Note: the PDK is modified. The flow below ran on IHP SG13G2 with a modified .lib file, in which the cells' delays, pin capacitances and power were randomly rescaled. The results are therefore not those of the original IHP SG13G2. The other PDK files (.lef, .gds, wire RC) are unchanged.

--- config.mk ---
export PLATFORM = ihp-sg13g2
export DESIGN_NAME = ads8684_ctrl
export DESIGN_NICKNAME = d
export VERILOG_FILES = /design/src/rtl/ads8684_ctrl.sv
export SDC_FILE = /design/constraint.sdc
export NUM_CORES = 1
export LEC_CHECK = 0
export BUFFER_PORTS_ARGS = -buffer_cell sg13g2_buf_2
export CAP_MARGIN = 40
export CORE_ASPECT_RATIO = 0.8
export CORE_MARGIN = 30
export CORE_UTILIZATION = 41
export DETAILED_ROUTE_END_ITERATION = 10
export HOLD_SLACK_MARGIN = 0.06
export LIB_FILES = /design/modified/sg13g2_stdcell_typ_1p20V_25C.lib
export PLACE_DENSITY = 0.68
export SETUP_SLACK_MARGIN = 0.4
export SLEW_MARGIN = 10
export SYNTH_ARGS = -nofsm -noshare
export SYNTH_HDL_FRONTEND = slang
export SYNTH_SLANG_ARGS = --single-unit
export TNS_END_PERCENT = 20
--- constraint.sdc ---
create_clock -name clk -period 2.4 [get_ports clk]
set_input_delay 0.24 -clock clk [delete_from_list [all_inputs] [get_ports clk]]
set_output_delay 0.24 -clock clk [all_outputs]
set_load 0.005 [all_outputs]
--- src/rtl/ads8684_ctrl.sv ---
// ---------------------------------------------------------------------------
// ads8684_ctrl
//   Frame controller for an ADS8684-style SAR ADC. Each frame sends a 32-bit
//   word {cmd, 16'h0000} MSB first on sdi while capturing sdo. cmd selects the
//   input channel for the next conversion. The ADC is pipelined, so each frame
//   returns the result commanded by the previous frame. Results are published
//   with the channel they belong to.
//
//   Frame timeline, measured in clk cycles from the edge that samples start:
//     SETUP : SCLK_DIV cycles, csn low, sclk low, sdi = first command bit
//     SHIFT : 64 sclk toggles spaced SCLK_DIV apart (32 full periods)
//     HOLD  : SCLK_DIV cycles, csn low, sclk low
//     GAP   : CSN_HIGH cycles, csn high, start ignored
//   csn is low for 66*SCLK_DIV cycles in total.
//
// Ports
//   clk        system clock, rising edge
//   rst        asynchronous active-high reset
//   start      frame request, sampled only while idle
//   chan[1:0]  channel to command, sampled together with start
//   busy       high whenever the controller is not idle
//   data[15:0] last published conversion result
//   data_chan  channel that data belongs to
//   data_valid one-cycle strobe when data/data_chan are updated
//   csn        ADC chip select, active low
//   sclk       ADC serial clock, idles low
//   sdi        command bit to the ADC
//   sdo        result bit from the ADC
// ---------------------------------------------------------------------------
module ads8684_ctrl #(
  parameter int SCLK_DIV = 2,   // sclk half-period in clk cycles, 1..255
  parameter int CSN_HIGH = 4    // csn-high gap between frames, 1..255
) (
  input  logic        clk,
  input  logic        rst,
  input  logic        start,
  input  logic [1:0]  chan,
  output logic        busy,
  output logic [15:0] data,
  output logic [1:0]  data_chan,
  output logic        data_valid,
  output logic        csn,
  output logic        sclk,
  output logic        sdi,
  input  logic        sdo
);

  localparam logic [2:0] ST_IDLE  = 3'd0;
  localparam logic [2:0] ST_SETUP = 3'd1;
  localparam logic [2:0] ST_SHIFT = 3'd2;
  localparam logic [2:0] ST_HOLD  = 3'd3;
  localparam logic [2:0] ST_GAP   = 3'd4;

  localparam logic [7:0] DIV_LAST  = 8'(SCLK_DIV - 1);
  localparam logic [7:0] GAP_LAST  = 8'(CSN_HIGH - 1);
  localparam logic [5:0] EDGE_LAST = 6'd63;  // 64th toggle is the 32nd fall

  logic [2:0]  state;
  logic [7:0]  clk_cnt;    // cycles spent in the current phase
  logic [5:0]  edge_cnt;   // sclk toggles issued so far in SHIFT
  logic [31:0] tx_sr;
  logic [15:0] rx_sr;      // only the leading 16 bits of the frame carry data
  logic [1:0]  cur_chan;   // channel commanded by the frame in flight
  logic [1:0]  prev_chan;  // channel whose result the frame in flight returns
  logic        prev_valid; // a complete frame has been sent since reset

  assign busy = (state != ST_IDLE);
  // tx_sr is zero whenever the block is idle, so sdi idles low for free.
  assign sdi  = tx_sr[31];

  // NOTE: every register below is assigned with <= so all of them update
  // from the same pre-edge values; blocking assignments here would let the
  // order of statements change the hardware.
  always_ff @(posedge clk or posedge rst) begin
    if (rst) begin
      state      <= ST_IDLE;
      clk_cnt    <= '0;
      edge_cnt   <= '0;
      tx_sr      <= '0;
      rx_sr      <= '0;
      cur_chan   <= '0;
      prev_chan  <= '0;
      prev_valid <= 1'b0;
      csn        <= 1'b1;
      sclk       <= 1'b0;
      data       <= '0;
      data_chan  <= '0;
      data_valid <= 1'b0;
    end else begin
      data_valid <= 1'b0;
      case (state)
        ST_IDLE: begin
          clk_cnt  <= '0;
          edge_cnt <= '0;
          if (start) begin
            cur_chan <= chan;
            // cmd = 16'hC000 | chan << 10, followed by 16 zero bits
            tx_sr    <= {4'b1100, chan, 26'd0};
            csn      <= 1'b0;
            state    <= ST_SETUP;
          end
        end

        ST_SETUP: begin
          if (clk_cnt == DIV_LAST) begin
            clk_cnt <= '0;
            state   <= ST_SHIFT;
          end else begin
            clk_cnt <= clk_cnt + 8'd1;
          end
        end

        ST_SHIFT: begin
          if (clk_cnt == DIV_LAST) begin
            clk_cnt <= '0;
            sclk    <= ~sclk;
            if (!sclk) begin
              // Rising edge: sample sdo. Rises 1..16 occur at even toggle
              // counts below 32 and carry the conversion result.
              if (!edge_cnt[5]) rx_sr <= {rx_sr[14:0], sdo};
            end else begin
              // Falling edge: present the next command bit.
              tx_sr <= {tx_sr[30:0], 1'b0};
            end
            if (edge_cnt == EDGE_LAST) begin
              edge_cnt <= '0;
              state    <= ST_HOLD;
            end else begin
              edge_cnt <= edge_cnt + 6'd1;
            end
          end else begin
            clk_cnt <= clk_cnt + 8'd1;
          end
        end

        ST_HOLD: begin
          if (clk_cnt == DIV_LAST) begin
            clk_cnt <= '0;
            csn     <= 1'b1;
            state   <= ST_GAP;
            // The result in rx_sr belongs to the previous frame's command;
            // nothing is published until such a frame exists.
            if (prev_valid) begin
              data       <= rx_sr;
              data_chan  <= prev_chan;
              data_valid <= 1'b1;
            end
            prev_chan  <= cur_chan;
            prev_valid <= 1'b1;
          end else begin
            clk_cnt <= clk_cnt + 8'd1;
          end
        end

        ST_GAP: begin
          if (clk_cnt == GAP_LAST) begin
            clk_cnt <= '0;
            state   <= ST_IDLE;
          end else begin
            clk_cnt <= clk_cnt + 8'd1;
          end
        end

        default: begin
          state <= ST_IDLE;
          csn   <= 1'b1;
          sclk  <= 1'b0;
        end
      endcase
    end
  end

endmodule

--- ihp-sg13g2_excerpts/config.mk ---
# Some lines of ihp-sg13g2/config.mk
# The design's config.mk overrides what is set with ?=.
export DONT_USE_CELLS += \
sg13g2_lgcp_1 \
sg13g2_sighold \
sg13g2_slgcp_1 \
sg13g2_dfrbp_2
export CORE_MARGIN ?= 17.5
export PLACE_DENSITY ?= 0.65
export MIN_ROUTING_LAYER    ?= Metal2
export MAX_ROUTING_LAYER    ?= Metal5
--- ihp-sg13g2_excerpts/tech.lef ---
# Some lines of ihp-sg13g2/lef/sg13g2_tech.lef
LAYER Metal2
  TYPE ROUTING ;
  DIRECTION VERTICAL ;
  PITCH 0.48 ;
  WIDTH 0.20 ;
END Metal2
LAYER Metal3
  TYPE ROUTING ;
  DIRECTION HORIZONTAL ;
  PITCH 0.42 ;
  WIDTH 0.20 ;
END Metal3
LAYER Metal4
  TYPE ROUTING ;
  DIRECTION VERTICAL ;
  PITCH 0.48 ;
  WIDTH 0.20 ;
END Metal4
LAYER Metal5
  TYPE ROUTING ;
  DIRECTION HORIZONTAL ;
  PITCH 0.42 ;
  WIDTH 0.20 ;
END Metal5
# Some lines of ihp-sg13g2/lef/sg13g2_stdcell.lef
SITE CoreSite
  CLASS CORE ;
  SIZE 0.48 BY 3.78 ;
END CoreSite
--- ihp-sg13g2_excerpts/setRC.tcl ---
# Some lines of ihp-sg13g2/setRC.tcl
# kohm/um and pF/um, for estimates until the routed wires are extracted.
set_layer_rc -layer Metal2 -resistance 2.53519E-03 -capacitance 1.69121E-04
set_layer_rc -layer Metal3 -resistance 1.54329E-03 -capacitance 1.82832E-04
set_layer_rc -layer Metal4 -resistance 6.31424E-04 -capacitance 1.66454E-04
set_layer_rc -layer Metal5 -resistance 6.84051E-04 -capacitance 8.57431E-05
set_wire_rc -signal -resistance 2.07259E-03 -capacitance 1.73072E-04
set_wire_rc -clock -resistance 2.48603E-03 -capacitance 1.44812E-04
--- ihp-sg13g2_excerpts/modified/cells.lib ---
/* modified .lib (not the original values) */
/* An excerpt, not the whole library; the values are the modified ones that the flow read. It holds,
   for a selection of cell families, the type with the most instances after synthesis of run 1. It
   also covers part of the worst setup path after layout of run 1. Delay tables are given for some
   arcs of that path, cut to the rows and columns near its slews and loads. Of an arc's conditions,
   only those that set its delay on the path are kept. The other tables are samples, cut to their
   first index points. Other cells, attributes and tables are omitted. */
/* /design/modified/sg13g2_stdcell_typ_1p20V_25C.lib (modified) */
library (sg13g2_stdcell_typ_1p20V_25C) {
  delay_model : table_lookup;
  capacitive_load_unit (1,pf);
  leakage_power_unit : "1pW";
  time_unit : "1ns";
  voltage_unit : "1V";
  nom_voltage : 1.2;
  power_lut_template (POWER_7x7ds1) {
    variable_1 : input_transition_time;
    variable_2 : total_output_net_capacitance;
  }
  lu_table_template (TIMING_DELAY_7x7ds1) {
    variable_1 : input_net_transition;
    variable_2 : total_output_net_capacitance;
  }
  power_lut_template (passive_POWER_7x1ds1) {
    variable_1 : input_transition_time;
  }
  cell (sg13g2_a21oi_1) {
    area : 9.072;
    cell_leakage_power : 107.608;
    pin (Y) {
      direction : "output";
      function : "!((A1*A2)+B1)";
      max_capacitance : 0.3;
      timing () {
        related_pin : "A1";
        timing_sense : negative_unate;
        timing_type : combinational;
        cell_rise (TIMING_DELAY_7x7ds1) {
          index_1 ("0.0186, 0.0966, 0.174");
          index_2 ("0.001, 0.0234, 0.039");
          values ( \
            "0.0422192, 0.160833, 0.241862", \
            "0.065383, 0.190046, 0.271457", \
            "0.0780629, 0.214607, 0.297054" \
          );
        }
      }
    }
    pin (A1) {
      direction : "input";
      capacitance : 0.00253169;
    }
    pin (A2) {
      direction : "input";
      capacitance : 0.00256157;
    }
    pin (B1) {
      direction : "input";
      capacitance : 0.00241776;
    }
  }
  cell (sg13g2_and2_1) {
    area : 9.072;
    cell_leakage_power : 203.663;
    pin (X) {
      direction : "output";
      function : "(A*B)";
      max_capacitance : 0.3;
      timing () {
        related_pin : "A";
        timing_sense : positive_unate;
        timing_type : combinational;
        cell_rise (TIMING_DELAY_7x7ds1) {
          index_1 ("0.0186, 0.0966");
          index_2 ("0.001, 0.0234");
          values ( \
            "0.0841978, 0.171554", \
            "0.125079, 0.213671" \
          );
        }
      }
    }
    pin (A) {
      direction : "input";
      capacitance : 0.00294937;
    }
    pin (B) {
      direction : "input";
      capacitance : 0.0029419;
    }
  }
  cell (sg13g2_buf_1) {
    area : 7.2576;
    pin (X) {
      direction : "output";
      function : "A";
      max_capacitance : 0.3;
      timing () {
        related_pin : "A";
        timing_sense : positive_unate;
        timing_type : combinational;
        cell_rise (TIMING_DELAY_7x7ds1) {
          index_1 ("0.0966, 0.174, 0.3294");
          index_2 ("0.001, 0.0234, 0.039, 0.0648");
          values ( \
            "0.0829743, 0.149228, 0.192875, 0.26469", \
            "0.103788, 0.170779, 0.214343, 0.286279", \
            "0.132908, 0.202704, 0.246186, 0.317797" \
          );
        }
      }
    }
    pin (A) {
      direction : "input";
      capacitance : 0.00242183;
    }
  }
  cell (sg13g2_buf_2) {
    area : 9.072;
    cell_leakage_power : 212.408;
    pin (X) {
      direction : "output";
      function : "A";
      max_capacitance : 0.6;
    }
    pin (A) {
      direction : "input";
      capacitance : 0.00280261;
    }
  }
  cell (sg13g2_dfrbpq_1) {
    area : 48.9888;
    cell_leakage_power : 903.613;
    pin (Q) {
      direction : "output";
      function : "IQ";
      max_capacitance : 0.3;
      timing () {
        related_pin : "CLK";
        timing_sense : non_unate;
        timing_type : rising_edge;
        cell_fall (TIMING_DELAY_7x7ds1) {
          index_1 ("0.0186, 0.0966");
          index_2 ("0.001, 0.0234");
          values ( \
            "0.163542, 0.221665", \
            "0.203408, 0.261664" \
          );
        }
      }
    }
    pin (CLK) {
      direction : "input";
      capacitance : 0.00307434;
      internal_power () {
        rise_power (passive_POWER_7x1ds1) {
          index_1 ("0.0186, 0.0966");
          values ( \
            "0.0127038, 0.0122596" \
          );
        }
      }
    }
    pin (D) {
      direction : "input";
      capacitance : 0.00157578;
    }
    pin (RESET_B) {
      direction : "input";
      capacitance : 0.00564619;
    }
    ff (IQ,IQN) {
      clear : "RESET_B'";
      clocked_on : "CLK";
      next_state : "D";
    }
  }
  cell (sg13g2_inv_1) {
    area : 5.4432;
    cell_leakage_power : 119.076;
    pin (Y) {
      direction : "output";
      function : "!(A)";
      max_capacitance : 0.3;
      timing () {
        related_pin : "A";
        timing_sense : negative_unate;
        timing_type : combinational;
        cell_rise (TIMING_DELAY_7x7ds1) {
          index_1 ("0.0186, 0.0966");
          index_2 ("0.001, 0.0234, 0.039");
          values ( \
            "0.0294075, 0.121403, 0.183236", \
            "0.0569618, 0.182152, 0.246449" \
          );
        }
      }
    }
    pin (A) {
      direction : "input";
      capacitance : 0.00278143;
    }
  }
  cell (sg13g2_mux2_1) {
    area : 18.144;
    cell_leakage_power : 236.485;
    pin (X) {
      direction : "output";
      function : "(!S*A0)+(S*A1)";
      max_capacitance : 0.3;
      timing () {
        related_pin : "S";
        timing_sense : negative_unate;
        timing_type : combinational;
        when : "(A0 * !A1)";
        cell_fall (TIMING_DELAY_7x7ds1) {
          index_1 ("0.174, 0.3294");
          index_2 ("0.001, 0.0234");
          values ( \
            "0.199064, 0.266928", \
            "0.230495, 0.298456" \
          );
        }
      }
      internal_power () {
        related_pin : "S";
        rise_power (POWER_7x7ds1) {
          index_1 ("0.0186, 0.0966, 0.174");
          index_2 ("0.001, 0.0234");
          values ( \
            "0.00980291, 0.010214", \
            "0.00970426, 0.0100945", \
            "0.00967057, 0.00998431" \
          );
        }
      }
    }
    pin (A0) {
      direction : "input";
      capacitance : 0.00294738;
    }
    pin (A1) {
      direction : "input";
      capacitance : 0.00305769;
    }
    pin (S) {
      direction : "input";
      capacitance : 0.00535333;
    }
  }
  cell (sg13g2_nand2_1) {
    area : 7.2576;
    cell_leakage_power : 86.1203;
    pin (Y) {
      direction : "output";
      function : "!(A*B)";
      max_capacitance : 0.3;
    }
    pin (A) {
      direction : "input";
      capacitance : 0.00265506;
    }
    pin (B) {
      direction : "input";
      capacitance : 0.00273987;
    }
  }
  cell (sg13g2_nand3_1) {
    area : 9.072;
    pin (Y) {
      direction : "output";
      function : "!(A*B*C)";
      max_capacitance : 0.3;
      timing () {
        related_pin : "A";
        timing_sense : negative_unate;
        timing_type : combinational;
        cell_fall (TIMING_DELAY_7x7ds1) {
          index_1 ("0.174, 0.3294");
          index_2 ("0.001, 0.0234");
          values ( \
            "0.10961, 0.322981", \
            "0.138427, 0.398345" \
          );
        }
      }
    }
    pin (A) {
      direction : "input";
      capacitance : 0.00264939;
    }
    pin (B) {
      direction : "input";
      capacitance : 0.00276873;
    }
    pin (C) {
      direction : "input";
      capacitance : 0.00274084;
    }
  }
  cell (sg13g2_nor2_1) {
    area : 7.2576;
    cell_leakage_power : 95.362;
    pin (Y) {
      direction : "output";
      function : "!(A+B)";
      max_capacitance : 0.3;
    }
    pin (A) {
      direction : "input";
      capacitance : 0.00264539;
    }
    pin (B) {
      direction : "input";
      capacitance : 0.00253958;
    }
  }
  cell (sg13g2_nor4_1) {
    area : 10.8864;
    pin (Y) {
      direction : "output";
      function : "!(A+B+C+D)";
      max_capacitance : 0.3;
      timing () {
        related_pin : "C";
        timing_sense : negative_unate;
        timing_type : combinational;
        cell_rise (TIMING_DELAY_7x7ds1) {
          index_1 ("0.0966, 0.174, 0.3294");
          index_2 ("0.001, 0.0234, 0.039");
          values ( \
            "0.151957, 0.487984, 0.717917", \
            "0.173184, 0.518585, 0.748698", \
            "0.204079, 0.580304, 0.8127" \
          );
        }
      }
    }
    pin (A) {
      direction : "input";
      capacitance : 0.00259847;
    }
    pin (B) {
      direction : "input";
      capacitance : 0.00261261;
    }
    pin (C) {
      direction : "input";
      capacitance : 0.00258593;
    }
    pin (D) {
      direction : "input";
      capacitance : 0.00246435;
    }
  }
  cell (sg13g2_nor4_2) {
    area : 21.7728;
    pin (Y) {
      direction : "output";
      function : "!(A+B+C+D)";
      max_capacitance : 0.6;
      timing () {
        related_pin : "A";
        timing_sense : negative_unate;
        timing_type : combinational;
        cell_rise (TIMING_DELAY_7x7ds1) {
          index_1 ("0.0186, 0.0966");
          index_2 ("0.001, 0.0468, 0.078");
          values ( \
            "0.139005, 0.482643, 0.713117", \
            "0.170825, 0.51515, 0.746452" \
          );
        }
      }
    }
    pin (A) {
      direction : "input";
      capacitance : 0.00501023;
    }
    pin (B) {
      direction : "input";
      capacitance : 0.00497393;
    }
    pin (C) {
      direction : "input";
      capacitance : 0.00493469;
    }
    pin (D) {
      direction : "input";
      capacitance : 0.00481455;
    }
  }
  cell (sg13g2_o21ai_1) {
    area : 9.072;
    cell_leakage_power : 145.636;
    pin (Y) {
      direction : "output";
      function : "!((A1+A2)*B1)";
      max_capacitance : 0.3;
      timing () {
        related_pin : "A1";
        timing_sense : negative_unate;
        timing_type : combinational;
        cell_rise (TIMING_DELAY_7x7ds1) {
          index_1 ("0.0186, 0.0966");
          index_2 ("0.001, 0.0234, 0.039");
          values ( \
            "0.090236, 0.301896, 0.446828", \
            "0.12872, 0.345643, 0.490957" \
          );
        }
      }
      internal_power () {
        related_pin : "B1";
        rise_power (POWER_7x7ds1) {
          index_1 ("0.0186, 0.0966");
          index_2 ("0.001, 0.0234, 0.039");
          values ( \
            "0.00108747, 0.00141724, 0.00141235", \
            "0.000988987, 0.00126568, 0.00129071" \
          );
        }
      }
    }
    pin (A1) {
      direction : "input";
      capacitance : 0.00357384;
    }
    pin (A2) {
      direction : "input";
      capacitance : 0.00354104;
    }
    pin (B1) {
      direction : "input";
      capacitance : 0.00340221;
    }
  }
  cell (sg13g2_or2_1) {
    area : 9.072;
    cell_leakage_power : 101.108;
    pin (X) {
      direction : "output";
      function : "(A+B)";
      max_capacitance : 0.3;
      timing () {
        related_pin : "A";
        timing_sense : positive_unate;
        timing_type : combinational;
        cell_rise (TIMING_DELAY_7x7ds1) {
          index_1 ("0.0186, 0.0966");
          index_2 ("0.001, 0.0234, 0.039");
          values ( \
            "0.0749677, 0.162714, 0.220479", \
            "0.124395, 0.212837, 0.270674" \
          );
        }
      }
    }
    pin (A) {
      direction : "input";
      capacitance : 0.00222187;
    }
    pin (B) {
      direction : "input";
      capacitance : 0.00206741;
    }
  }
  cell (sg13g2_xor2_1) {
    area : 14.5152;
    cell_leakage_power : 175.576;
    pin (X) {
      direction : "output";
      function : "(A^B)";
      max_capacitance : 0.3;
      timing () {
        related_pin : "A";
        timing_sense : non_unate;
        timing_type : combinational;
        cell_rise (TIMING_DELAY_7x7ds1) {
          index_1 ("0.0186, 0.0966, 0.174");
          index_2 ("0.001, 0.0234");
          values ( \
            "0.0528536, 0.1716", \
            "0.0786056, 0.20139", \
            "0.094365, 0.226467" \
          );
        }
      }
    }
    pin (A) {
      direction : "input";
      capacitance : 0.00614744;
    }
    pin (B) {
      direction : "input";
      capacitance : 0.0054951;
    }
  }
}
Results with the modified .lib:
# After elaboration in Yosys (flattened, before gate mapping)
# Index checks and enable logic that the tools add are counted.
# word_totals
output_inout_bits	23
regBits	91
elab_cells	74
in_bits	6
# op_classes
n_eq_ne	14
muxes	25
bitwise_logic	4
reduce_logical	16
addsub	2
# ops
operator	n
two-way mux 32 bit	3
one-hot mux 32 bit (2 select lines)	1
one-hot mux 8 bit (3 select lines)	1
two-way mux 3 bit	6
two-way mux 8 bit	2
one-hot mux 3 bit (5 select lines)	1
!= test 2 bit, second input constant	7
two-way mux 6 bit	2
one-hot mux 6 bit (2 select lines)	1
adder 8 x 1 -> 8 bit, second input constant	1
== test 8 x 1 -> 1 bit, second input constant	1
== test 8 x 2 -> 1 bit, second input constant	1
AND reduction 2 bit	4
AND reduction 4 bit	2
adder 6 x 1 -> 6 bit, second input constant	1
== test 3 x 2 -> 1 bit, second input constant	2
== test 6 bit, second input constant	1
two-way mux 1 bit	6
AND reduction 3 bit	2
AND reduction 6 bit	1
nonzero test 3 bit	2
OR reduction 3 bit	2
NOT 1 bit	4
OR reduction 4 bit	1
other kinds (6)	6

# Longest topological paths before layout
# Gate-level depths: netlist of run 1.
# logic_depth
depth_word	4
mapped_depth	7
depth_no_buf	5

# Worst setup path before layout of run 1
# No wires, ideal clock.
# synth_path
path_type	register -> register
start	reg clk_cnt[2]
end	reg data[0]
setup_ns	0.126
slack_ns	0.944
stages_incl_launch_ff	8
period_less_slack_ns	1.456
arrival_ns	1.330
path_buffers	2
t_required_ns	2.274
cell_sequence	dfrbpq_1 nor4_2 nand3_1 nor3_2 nand2_2 buf_8 buf_16 mux2_1
# synth_via
elab_chain_cells	2
# synth_lines
element	line	source
start, declared	59	logic [7:0] clk_cnt;
start signal, assigned	109	clk_cnt <= clk_cnt + 8'd1;
start signal, assigned	132	clk_cnt <= clk_cnt + 8'd1;
start signal, assigned	151	clk_cnt <= clk_cnt + 8'd1;
== test 8 x 1 -> 1 bit	137	if (clk_cnt == DIV_LAST) begin
AND reduction 3 bit (no source line)	-	
end signal, assigned	144	data <= rx_sr;
end, declared	39	output logic [15:0] data,
# No other way between the ends.
# A chain may end at the register's enable or synchronous reset.

# Worst setup path after layout of run 1
# layout_path
start	reg clk_cnt[2]
end	reg rx_sr[4]
# layout_via
elab_chain_cells	2
# layout_lines
element	line	source
== test 8 x 1 -> 1 bit	114	if (clk_cnt == DIV_LAST) begin
AND reduction 4 bit (no source line)	-	
end signal, assigned	120	if (!edge_cnt[5]) rx_sr <= {rx_sr[14:0], sdo};
end, declared	62	logic [15:0] rx_sr;
# No other way between the ends.

# Cells and area after synthesis of run 1, for the excerpt's cell types
# synth_cell_usage
lib_cell	n	total_area_um2
dfrbpq_1	65	3184.3
mux2_1	31	562.5
o21ai_1	17	154.2
nand2_1	15	108.9
nor2_1	13	94.3
a21oi_1	9	81.6
inv_1	9	49.0
nand3_1	6	54.4
and2_1	5	45.4
xor2_1	4	58.1
buf_2	4	36.3
or2_1	4	36.3
buf_1	3	21.8
nor4_2	1	21.8
nor4_1	1	10.9
other types (19)	49	696.7
all cells	236	5216.3

# Worst setup path after layout of run 1, arc by arc
# With extracted wires. A load is pins plus wire; the timer also models wire resistance, so a delay can differ from the table's value at that load.
# layout_path_start
path_type	register -> register
launch_clock_arrival_ns	0.3335
# layout_arcs
lib_cell	pins	edge_in_out	wire_delay_in_ns	input_transition_ns	load_cap_pF	cell_delay_ns
dfrbpq_1	CLK->Q	rise->fall	0.0000	0.0321	0.0218	0.2244
nor4_2	A->Y	fall->rise	0.0000	0.0789	0.0176	0.2882
nand3_1	A->Y	rise->fall	0.0003	0.2534	0.0156	0.2789
nor4_1	C->Y	fall->rise	0.0002	0.2346	0.0088	0.3101
buf_1	A->X	rise->rise	0.0001	0.2726	0.0292	0.2069
buf_1	A->X	rise->rise	0.0003	0.1259	0.0463	0.2209
mux2_1	S->X	rise->fall	0.0008	0.1936	0.0043	0.2130
# layout_capture
arrival_ns	2.0776
t_required_ns	2.6147
slack_ns	0.5371

Results with the modified .lib:
==> out/metrics.cfg, run 1 <==
[outcome]
violations = fanout limit
status = finished with violations

[worst_setup_path]
criticalPathCategory = register to register
required_ns = 2.61
critical-path-top-delay-family = simple AND/OR/NAND/NOR gates
slowest_delay_ns = 0.31
slowest_stage = nor4_1
worstPathArrival_ns = 2.08
cp-end-kind = register
crit_path_start_kind = register
crit_chain = nor4_2 > nand3_1 > nor4_1 > buf_1 > buf_1 > mux2_1
crit_path_frequent_cell = buf_1
crit_buf_inv = 2
cp_max_fo = 7

[placed_design]
dp_hpwl_um = 5970
dpl_cell_area_sq_um = 5500
gp_congestion = 0.468
port_buffers = 28

[timing]
timing.fmax_ghz = 0.537
finalClockSkew_ns = 0.00536
drv_fanout = 1
final_hold_viol_count = 0
hold_ws_ns = 0.0994
min_period_ns = 1.86
min_period_over_period_pct = 77.6
max-slew-margin-rel_pct = 84.5
finalSetupViolCount = 0
slew_violations = 0
worst_pin_slew_ns = 0.390
setup_tns_ns = 0
rsz0062_at_grt = yes

[run]
maxCapViolCount = 0

[layout]
n_antenna_cell = 0
final_nets = 307
final_area_sq_um = 6070
drive_gt1_share_pct = 25.2
final_common_cell = dfrbpq_1
syn_to_final_growth_pct = 16.4
layout_common_cells = 65 x dfrbpq_1, 44 x buf_2, 31 x mux2_1

[logic_synthesis]
synth_area_leader_cell = dfrbpq_1
yosysUniqueCellTypes = 34
synth-seq-cells = 65
yosys_warnings = 1
seq_area_frac_synth_pct = 61.0
syn_avg_cell_area_sq_um = 22.1
netlist.area_leader.share_pct = 61.0
synth_fp_nets = 242
yosys-top-cells-area = dfrbpq_1 61%, mux2_1 11%, mux2_2 4.2%
synthCells = 236
netlist_area_sq_um = 5220

[grt]
grt_pass1_vias = 1995
grt_overflow = 0
grt_start_max_net_pins = 17
globalRouteTotalUtil_pct = 3.81
grt_pass1_wl_um = 12700
antenna_found_initial = 0

[routing]
drcViolationCount = 0
drt-initial-drc-count = 99
vias = 1863
vias_per_cell = 5.93
wl_per_cell_um = 25.6
ant_nets = 0
drt_wl_total_um = 8030
firstDrtPassIters = 4

[pwr]
switching_share_pct = 12.9
peakVddDrop_mv = 3.84
internal_power_uw = 2390
seq_power_share_pct = 61.0
clkPwrFrac_pct = 37.9
power.density_nw_per_um2 = 452
p_leak_uw = 0.726
p_comb_share_pct = 1.0
p_switching_uw = 354

[die]
die_h_um = 161
fp.dieW_um = 186
row_count = 26
dieArea_sq_um = 29900
ios = 29
core-area_sq_um = 12400
initial_core_util_pct = 42.2
taps = 0

[cts]
clk_root_buffer_cell = buf_4
cts_tree = built
cts_resized = 0
h-tree-depth = 4
insertion_delay_ns = 0.34
cts_num_sinks = 65
numCtsBuffers = 17
clkTransAtPathRegs_ns = 0.03
cts.path.max_buffers = 2

[min_path]
worst_hold_path_type = primary input to register

power groups by stage:
stage	logic (uW)	registers (uW)	clock network [uW]
global placement	28.4	1690	0
finish	28.6	1670	1040
detailed placement	28.9	1690	0
floorplan	17.0	1690	0
CTS	29.2	1670	1060
global route	31.5	1670	1100
registers in the layout, indices dropped and copies added, names as in the netlist:
register	flops
rx_sr	16
edge_cnt	6
data_chan	2
tx_sr	6
prev_chan	2
data_valid	1
prev_valid	1
clk_cnt	8
sclk	1
csn	1
state	3
cur_chan	2
data	16
kinds of logic (layout without fill, tap and decap cells):
family	after synthesis	after routing	synth area share [%]
xor+xnor	6	6	1.67
flops	65	65	61.0
simple gates	71	71	12.5
compound gates	33	33	6.19
buf+inv	19	97	3.65
mux	42	42	15.0
area by class of cell:
type | instances | area (sq um)
multi-input combinational | 152 | 1840
inverter | 9 | 50.8
fill | 673 | 6290
sequential | 65 | 3180
clock buffer | 32 | 528
timing repair buffer | 56 | 466
timing repair:
action,CTS,global route
hold buffers,0,0
setup buffers,0,5
setup endpoints to repair,0,23
path summary, 6_finish.rpt:
path                                     to  slack, ns  cells after the start   startpoint
worst max-delay path               rx_sr[4]       0.54                      6   clk_cnt[2]
worst min-delay path               rx_sr[0]        0.1                      2          sdo
worst max register to register     rx_sr[4]       0.54                      6   clk_cnt[2]
worst min register to register  cur_chan[0]       0.33                      2  cur_chan[0]
max in group asynchronous        clk_cnt[0]       1.53                      5          rst
min in group asynchronous         rx_sr[13]       0.22                      2          rst
metrics by stage:
stage               cells  utilization (%)  setup slack, ns  total power (uW)
floorplan             236                -            0.944              1710
global placement      277             44.5            0.563              1720
detailed placement    277             44.5            0.448              1720
CTS                   309             48.8            0.432              2760
global route          314             49.1            0.379              2810
finish                314             49.1            0.537              2740
per-layer routing:
metal / vias to the layer above / part of all wire [%] / GRT usage [%] / wire, um
Metal4: 0 / 1.1 / 0 / 87
Metal5: - / 0 / 0 / 0
Metal2: 831 / 55 / 9.61 / 4380
Metal1: 1019 / - / - / -
Metal3: 13 / 44 / 5.96 / 3570
Yosys cell counts:
master and n:
a21o_1 4, a21oi_1 9, a221oi_1 1, a22oi_1 2
and2_1 5, and3_1 1, and4_2 1, buf_1 3
buf_16 1, buf_2 4, buf_4 1, buf_8 1
dfrbpq_1 65, inv_1 9, mux2_1 31, mux2_2 11
nand2_1 15, nand2_2 1, nand2b_1 7, nand3_1 6
nand3b_1 2, nand4_1 4, nor2_1 13, nor2b_1 4
nor3_1 3, nor3_2 1, nor4_1 1, nor4_2 1
o21ai_1 17, or2_1 4, or2_2 1, or4_1 1
xnor2_1 2, xor2_1 4
Note: power is estimated with default switching activity, not from simulation.
==> run 2: changes to the inputs <==
==> constraint.sdc (replaced) <==
create_clock -name clk -period 1.7 [get_ports clk]
set_input_delay 0.17 -clock clk [delete_from_list [all_inputs] [get_ports clk]]
set_output_delay 0.17 -clock clk [all_outputs]
set_load 0.005 [all_outputs]
Results with the modified .lib:
==> out/metrics.cfg, run 2 (synthesized netlist as in run 1, its figures left out) <==
[timing]
drv_fanout = 1  ; unchanged
setup_tns_ns = 0  ; unchanged
rsz0062_at_grt = yes
timing.fmax_ghz = 0.705  ; +31%
final_hold_viol_count = 0  ; unchanged
slew_violations = 0  ; unchanged
finalSetupViolCount = 0  ; unchanged
min_period_over_period_pct = 83.4  ; +5.8 points
max-slew-margin-rel_pct = 90.5  ; +6.0 points
worst_pin_slew_ns = 0.238  ; -0.151 ns
min_period_ns = 1.42  ; -0.445 ns
finalClockSkew_ns = 0.00357  ; -0.00179 ns

[cts]
insertion_delay_ns = 0.34  ; about the same
cts.path.max_buffers = 2  ; unchanged
cts_num_sinks = 65  ; unchanged
numCtsBuffers = 17  ; unchanged
clkTransAtPathRegs_ns = 0.03  ; about the same
cts_tree = built
clk_root_buffer_cell = buf_4
h-tree-depth = 4  ; unchanged

[grt]
grt_overflow = 0  ; unchanged
grt_pass1_vias = 2088  ; +4.7%
grt_start_max_net_pins = 17  ; unchanged
grt_pass1_wl_um = 13200  ; +3.6%
globalRouteTotalUtil_pct = 3.96  ; +0.15 points
antenna_found_initial = 0  ; unchanged

[worst_setup_path]
r2r_cells = 9  ; +3
reg2reg_to = data[7]
critical-path-top-delay-family = simple AND/OR/NAND/NOR gates
required_ns = 1.92  ; -0.69 ns
slowest_delay_ns = 0.20  ; -0.11 ns
worstSetupEndpoint = data[7]
critPathLaunch = clk_cnt[4]
crit_path_frequent_cell = buf_2
crit_path_start_kind = register
cp.depth = 9  ; +3
r2r-start = clk_cnt[4]
worstPathArrival_ns = 1.64  ; -0.44 ns
slowest_stage = dfrbpq_2
regToRegSetupSlack_ns = 0.28  ; -0.26 ns
crit_chain = nor4_2 > buf_2 > nand3_1 > buf_2 > nor3_2 > nand2_2 > buf_4 > buf_8 > mux2_2
criticalPathCategory = register to register
cp_max_fo = 8  ; +1
crit_buf_inv = 4  ; +2
cp-end-kind = register

[die]
die_h_um = 161  ; unchanged
taps = 0  ; unchanged
ios = 29  ; unchanged
dieArea_sq_um = 29900  ; unchanged
initial_core_util_pct = 42.2  ; unchanged
core-area_sq_um = 12400  ; unchanged
row_count = 26  ; unchanged
fp.dieW_um = 186  ; unchanged

[run]
maxCapViolCount = 0  ; unchanged

[layout]
n_antenna_cell = 0  ; unchanged
final_common_cell = dfrbpq_1
layout_common_cells = 61 x dfrbpq_1, 47 x buf_2, 36 x buf_1
drive_gt1_share_pct = 28.9  ; +3.7 points
final_nets = 329  ; +7.2%
syn_to_final_growth_pct = 22.6
reg_top3 = data: 16 flops, rx_sr: 16 flops, clk_cnt: 8 flops

[routing]
vias_per_cell = 5.92  ; -0.18%
vias = 1990  ; +6.8%
drt-initial-drc-count = 112  ; +13%
firstDrtPassIters = 4  ; unchanged
ant_nets = 0  ; unchanged
drcViolationCount = 0  ; unchanged
drt_wl_total_um = 8370  ; +4.2%
wl_per_cell_um = 24.9  ; -2.6%

[placed_design]
gp_congestion = 0.464  ; -0.73%
dp_hpwl_um = 5920  ; -0.73%
port_buffers = 28  ; unchanged

[pwr]
p_leak_uw = 0.694  ; -4.4%
power.density_nw_per_um2 = 606  ; +34%
peakVddDrop_mv = 5.33  ; +39%
power_uw = 3880  ; +41%

[outcome]
violations = fanout limit
status = finished with violations

[min_path]
worst_hold_path_type = primary input to register

==> run 2: cell types whose count changed in the layout (fill, tap and decap cells not counted), moves of 2 or more <==
cell,before,now
buf_1,26,36
buf_8,16,22
dfrbpq_1,65,61
dfrbpq_2,0,4
buf_2,44,47
dlygate4sd3_1,0,3
nor2_1,13,11
nor2_2,0,2
==> run 2: where the power goes <==
group	switching, uW	total (uW)	internal [uW]
clock network	469	1470	1000
registers	7.31	2360	2360
logic	25.6	44.6	19.0
==> run 2: per-layer routing <==
metal / vias up / wire, um / global-route usage [%] / part of all wire (%)
Metal5: - / 0 / 0 / 0
Metal1: 1066 / - / - / -
Metal4: 0 / 168 / 0 / 2.0
Metal3: 32 / 3440 / 6.03 / 41
Metal2: 892 / 4760 / 10.2 / 57
==> run 2: how the worst min path moves through the flow <==
stage / from / endpoint / slack (ns) / cells after the start
4_1_cts: chan[0] / cur_chan[0] / 0.07 / 3
3_3_place_gp: cur_chan[0] / cur_chan[0] / 0.32 / 2
5_1_grt: rst / data_valid / 0.07 / 2
6_report: chan[0] / cur_chan[0] / 0.08 / 3
3_5_place_dp: tx_sr[29] / tx_sr[29] / 0.33 / 1
2_1_floorplan: cur_chan[0] / cur_chan[0] / 0.30 / 2
==> run 2: what timing repair did <==
item | in CTS | in global routing
gates resized for setup | 17 | 4
pin swaps | 5 | 4
hold buffers | 3 | 0
setup buffers | 13 | 7
endpoints found under the hold margin | 3 | 0
setup endpoints to repair | 54 | 58
==> run 2: cell type report <==
| type | instances | area, sq um |
|---|---|---|
| Sequential cell | 65 | 3190 |
| Multi-Input combinational cell | 152 | 1870 |
| Fill cell | 670 | 5960 |
| Inverter | 9 | 54.4 |
| Clock buffer | 32 | 528 |
| Timing Repair Buffer | 78 | 757 |
==> run 2: metrics by stage <==
| stage | hold WS (ns) | cells | setup slack [ns] | instance area, sq um | util, % |
|---|---|---|---|---|---|
| 2_1_floorplan | 0.303 | 236 | 0.274 | 5230 | - |
| 3_3_place_gp | 0.323 | 281 | 0.0827 | 5540 | 44.8 |
| 3_5_place_dp | 0.326 | 281 | 0.0295 | 5540 | 44.8 |
| 4_1_cts | 0.0695 | 329 | 0.223 | 6320 | 51.2 |
| 5_1_grt | 0.0659 | 336 | 0.173 | 6400 | 51.7 |
| 6_report | 0.0752 | 336 | 0.282 | 6400 | 51.7 |
==> run 2: tightest hold or removal path, delay by kind of cell <==
family                 cells  cell delay [ns]
and+or+nand+nor            2             0.15
buffers and inverters      1             0.05
==> run 3: changes to the inputs <==
--- a/config.mk
+++ b/config.mk
@@ -13,7 +13,7 @@
 export DETAILED_ROUTE_END_ITERATION = 10
 export HOLD_SLACK_MARGIN = 0.06
 export LIB_FILES = /design/modified/sg13g2_stdcell_typ_1p20V_25C.lib
-export PLACE_DENSITY = 0.68
+export PLACE_DENSITY = 0.66
 export SETUP_SLACK_MARGIN = 0.4
 export SLEW_MARGIN = 10
 export SYNTH_ARGS = -nofsm -noshare
==> constraint.sdc (replaced) <==
create_clock -name clk -period 1.5 [get_ports clk]
set_input_delay 0.15 -clock clk [delete_from_list [all_inputs] [get_ports clk]]
set_output_delay 0.15 -clock clk [all_outputs]
set_load 0.005 [all_outputs]
Results with the modified .lib:
==> out/metrics.cfg, run 3 (synthesized netlist as in run 1, its figures left out) <==
[outcome]
status = finished with violations
violations = fanout limit

[placed_design]
gp_congestion = 0.470  ; +1.3%
port_buffers = 28  ; unchanged
dp.cells = 289  ; +2.8%
dp_hpwl_um = 5960  ; +0.67%

[worst_setup_path]
crit_path_start_kind = register
r2r_cells = 12  ; +3
cp_max_fo = 3  ; -5
worstPathArrival_ns = 1.67  ; +0.03 ns
cp-end-kind = register
required_ns = 1.71  ; -0.21 ns
criticalPathCategory = register to register

[routing]
vias_per_cell = 5.77  ; -2.6%
drcViolationCount = 0  ; unchanged
drt_wl_total_um = 8400  ; +0.39%
ant_nets = 0  ; unchanged
firstDrtPassIters = 4  ; unchanged
drt-initial-drc-count = 145  ; +29%
vias = 1949  ; -2.1%
wl_per_cell_um = 24.9  ; -0.20%

[grt]
grt_overflow = 0  ; unchanged
grt_pass1_vias = 2120  ; +1.5%
grt_pass1_wl_um = 13300  ; +1.2%
grt_start_max_net_pins = 17  ; unchanged
antenna_found_initial = 0  ; unchanged
globalRouteTotalUtil_pct = 3.98  ; +0.020 points

[die]
dieArea_sq_um = 29900  ; unchanged
core-area_sq_um = 12400  ; unchanged
ios = 29  ; unchanged
row_count = 26  ; unchanged
taps = 0  ; unchanged
fp.dieW_um = 186  ; unchanged
die_h_um = 161  ; unchanged
initial_core_util_pct = 42.2  ; unchanged

[cts]
numCtsBuffers = 17  ; unchanged
cts_tree = built
h-tree-depth = 4  ; unchanged
clkTransAtPathRegs_ns = 0.04  ; about the same
cts_num_sinks = 65  ; unchanged
clk_root_buffer_cell = buf_4
insertion_delay_ns = 0.34  ; about the same
cts.path.max_buffers = 2  ; unchanged

[pwr]
power_uw = 4410  ; +14%
peakVddDrop_mv = 5.10  ; -4.2%
p_leak_uw = 0.683  ; -1.6%
power.density_nw_per_um2 = 672  ; +11%

[run]
maxCapViolCount = 0  ; unchanged

[layout]
n_antenna_cell = 0  ; unchanged
final_common_cell = dfrbpq_1
layout_common_cells = 61 x dfrbpq_1, 49 x buf_2, 32 x buf_1
syn_to_final_growth_pct = 25.7
layout.cells.non_filler = 338  ; +0.60%
final_nets = 331  ; +0.61%
reg_top3 = data: 16 flops, rx_sr: 16 flops, clk_cnt: 8 flops
drive_gt1_share_pct = 31.7  ; +2.8 points

[timing]
rsz0062_at_grt = yes
min_period_over_period_pct = 97.2  ; +14 points
min_period_ns = 1.46  ; +0.0406 ns
finalSetupViolCount = 0  ; unchanged
worst_pin_slew_ns = 0.291  ; +0.0525 ns
final_hold_viol_count = 0  ; unchanged
finalClockSkew_ns = 0.00363  ; +0.0000612 ns
max-slew-margin-rel_pct = 88.4  ; -2.1 points
timing.fmax_ghz = 0.686  ; -2.8%
slew_violations = 0  ; unchanged
setup_tns_ns = 0  ; unchanged
drv_fanout = 1  ; unchanged

[min_path]
worst_hold_path_type = primary input to async pin

run 3: worst paths after layout:
check | startpoint | end | slack [ns]
worst max-delay path | clk_cnt[3] | sclk | 0.04
worst min-delay path | rst | data[11] | 0.08
worst max register to register | clk_cnt[3] | sclk | 0.04
worst min register to register | cur_chan[0] | cur_chan[0] | 0.33
max in group asynchronous | rst | prev_chan[1] | 0.95
min in group clk | chan[0] | cur_chan[0] | 0.09
run 3: layout make-up:
type | count | area [sq um]
clock buffers | 32 | 528
fillers | 647 | 5800
inverters | 9 | 59.9
multi-input cells | 152 | 1870
flip-flops and latches | 65 | 3190
repair buffers | 80 | 905
run 3: metal layers:
metal	wire length, um	GRT usage (%)
Metal3	3800	6.61
Metal4	60	0
Metal5	0	0
Metal2	4550	9.58
run 3: timing repair:
item	CTS	global route
hold endpoints to repair	3	0
hold buffers	3	0
gates resized for setup	5	24
cloned	0	0
pin swaps	5	16
endpoints found under the setup margin	63	66
setup buffers	13	1
run 3: critical path, stage by stage, from the launching register on:
cell,delay (ns)
dfrbpq_2,0.20
nor4_2,0.21
nand3_1,0.15
buf_2,0.12
buf_1,0.07
buf_1,0.06
buf_1,0.06
buf_1,0.06
buf_1,0.06
buf_1,0.06
buf_1,0.07
o21ai_1,0.12
o21ai_1,0.09
run 3: report_power, final:
| part | internal, uW | switching, uW | total (uW) |
|---|---|---|---|
| logic | 22.5 | 29.8 | 52.4 |
| clock network | 1130 | 541 | 1680 |
| registers | 2670 | 8.34 | 2680 |
run 3: metrics by stage:
step	util, %	setup slack (ns)	instance area [sq um]	hold slack, ns
after floorplan	-	0.0740	5230	0.286
after global placement	45.7	0.0259	5650	0.323
after detailed placement	45.7	0.0113	5650	0.329
after CTS	51.5	0.0754	6360	0.0676
after global routing	53.1	-0.104	6560	0.0612
final	53.1	0.0414	6560	0.0831
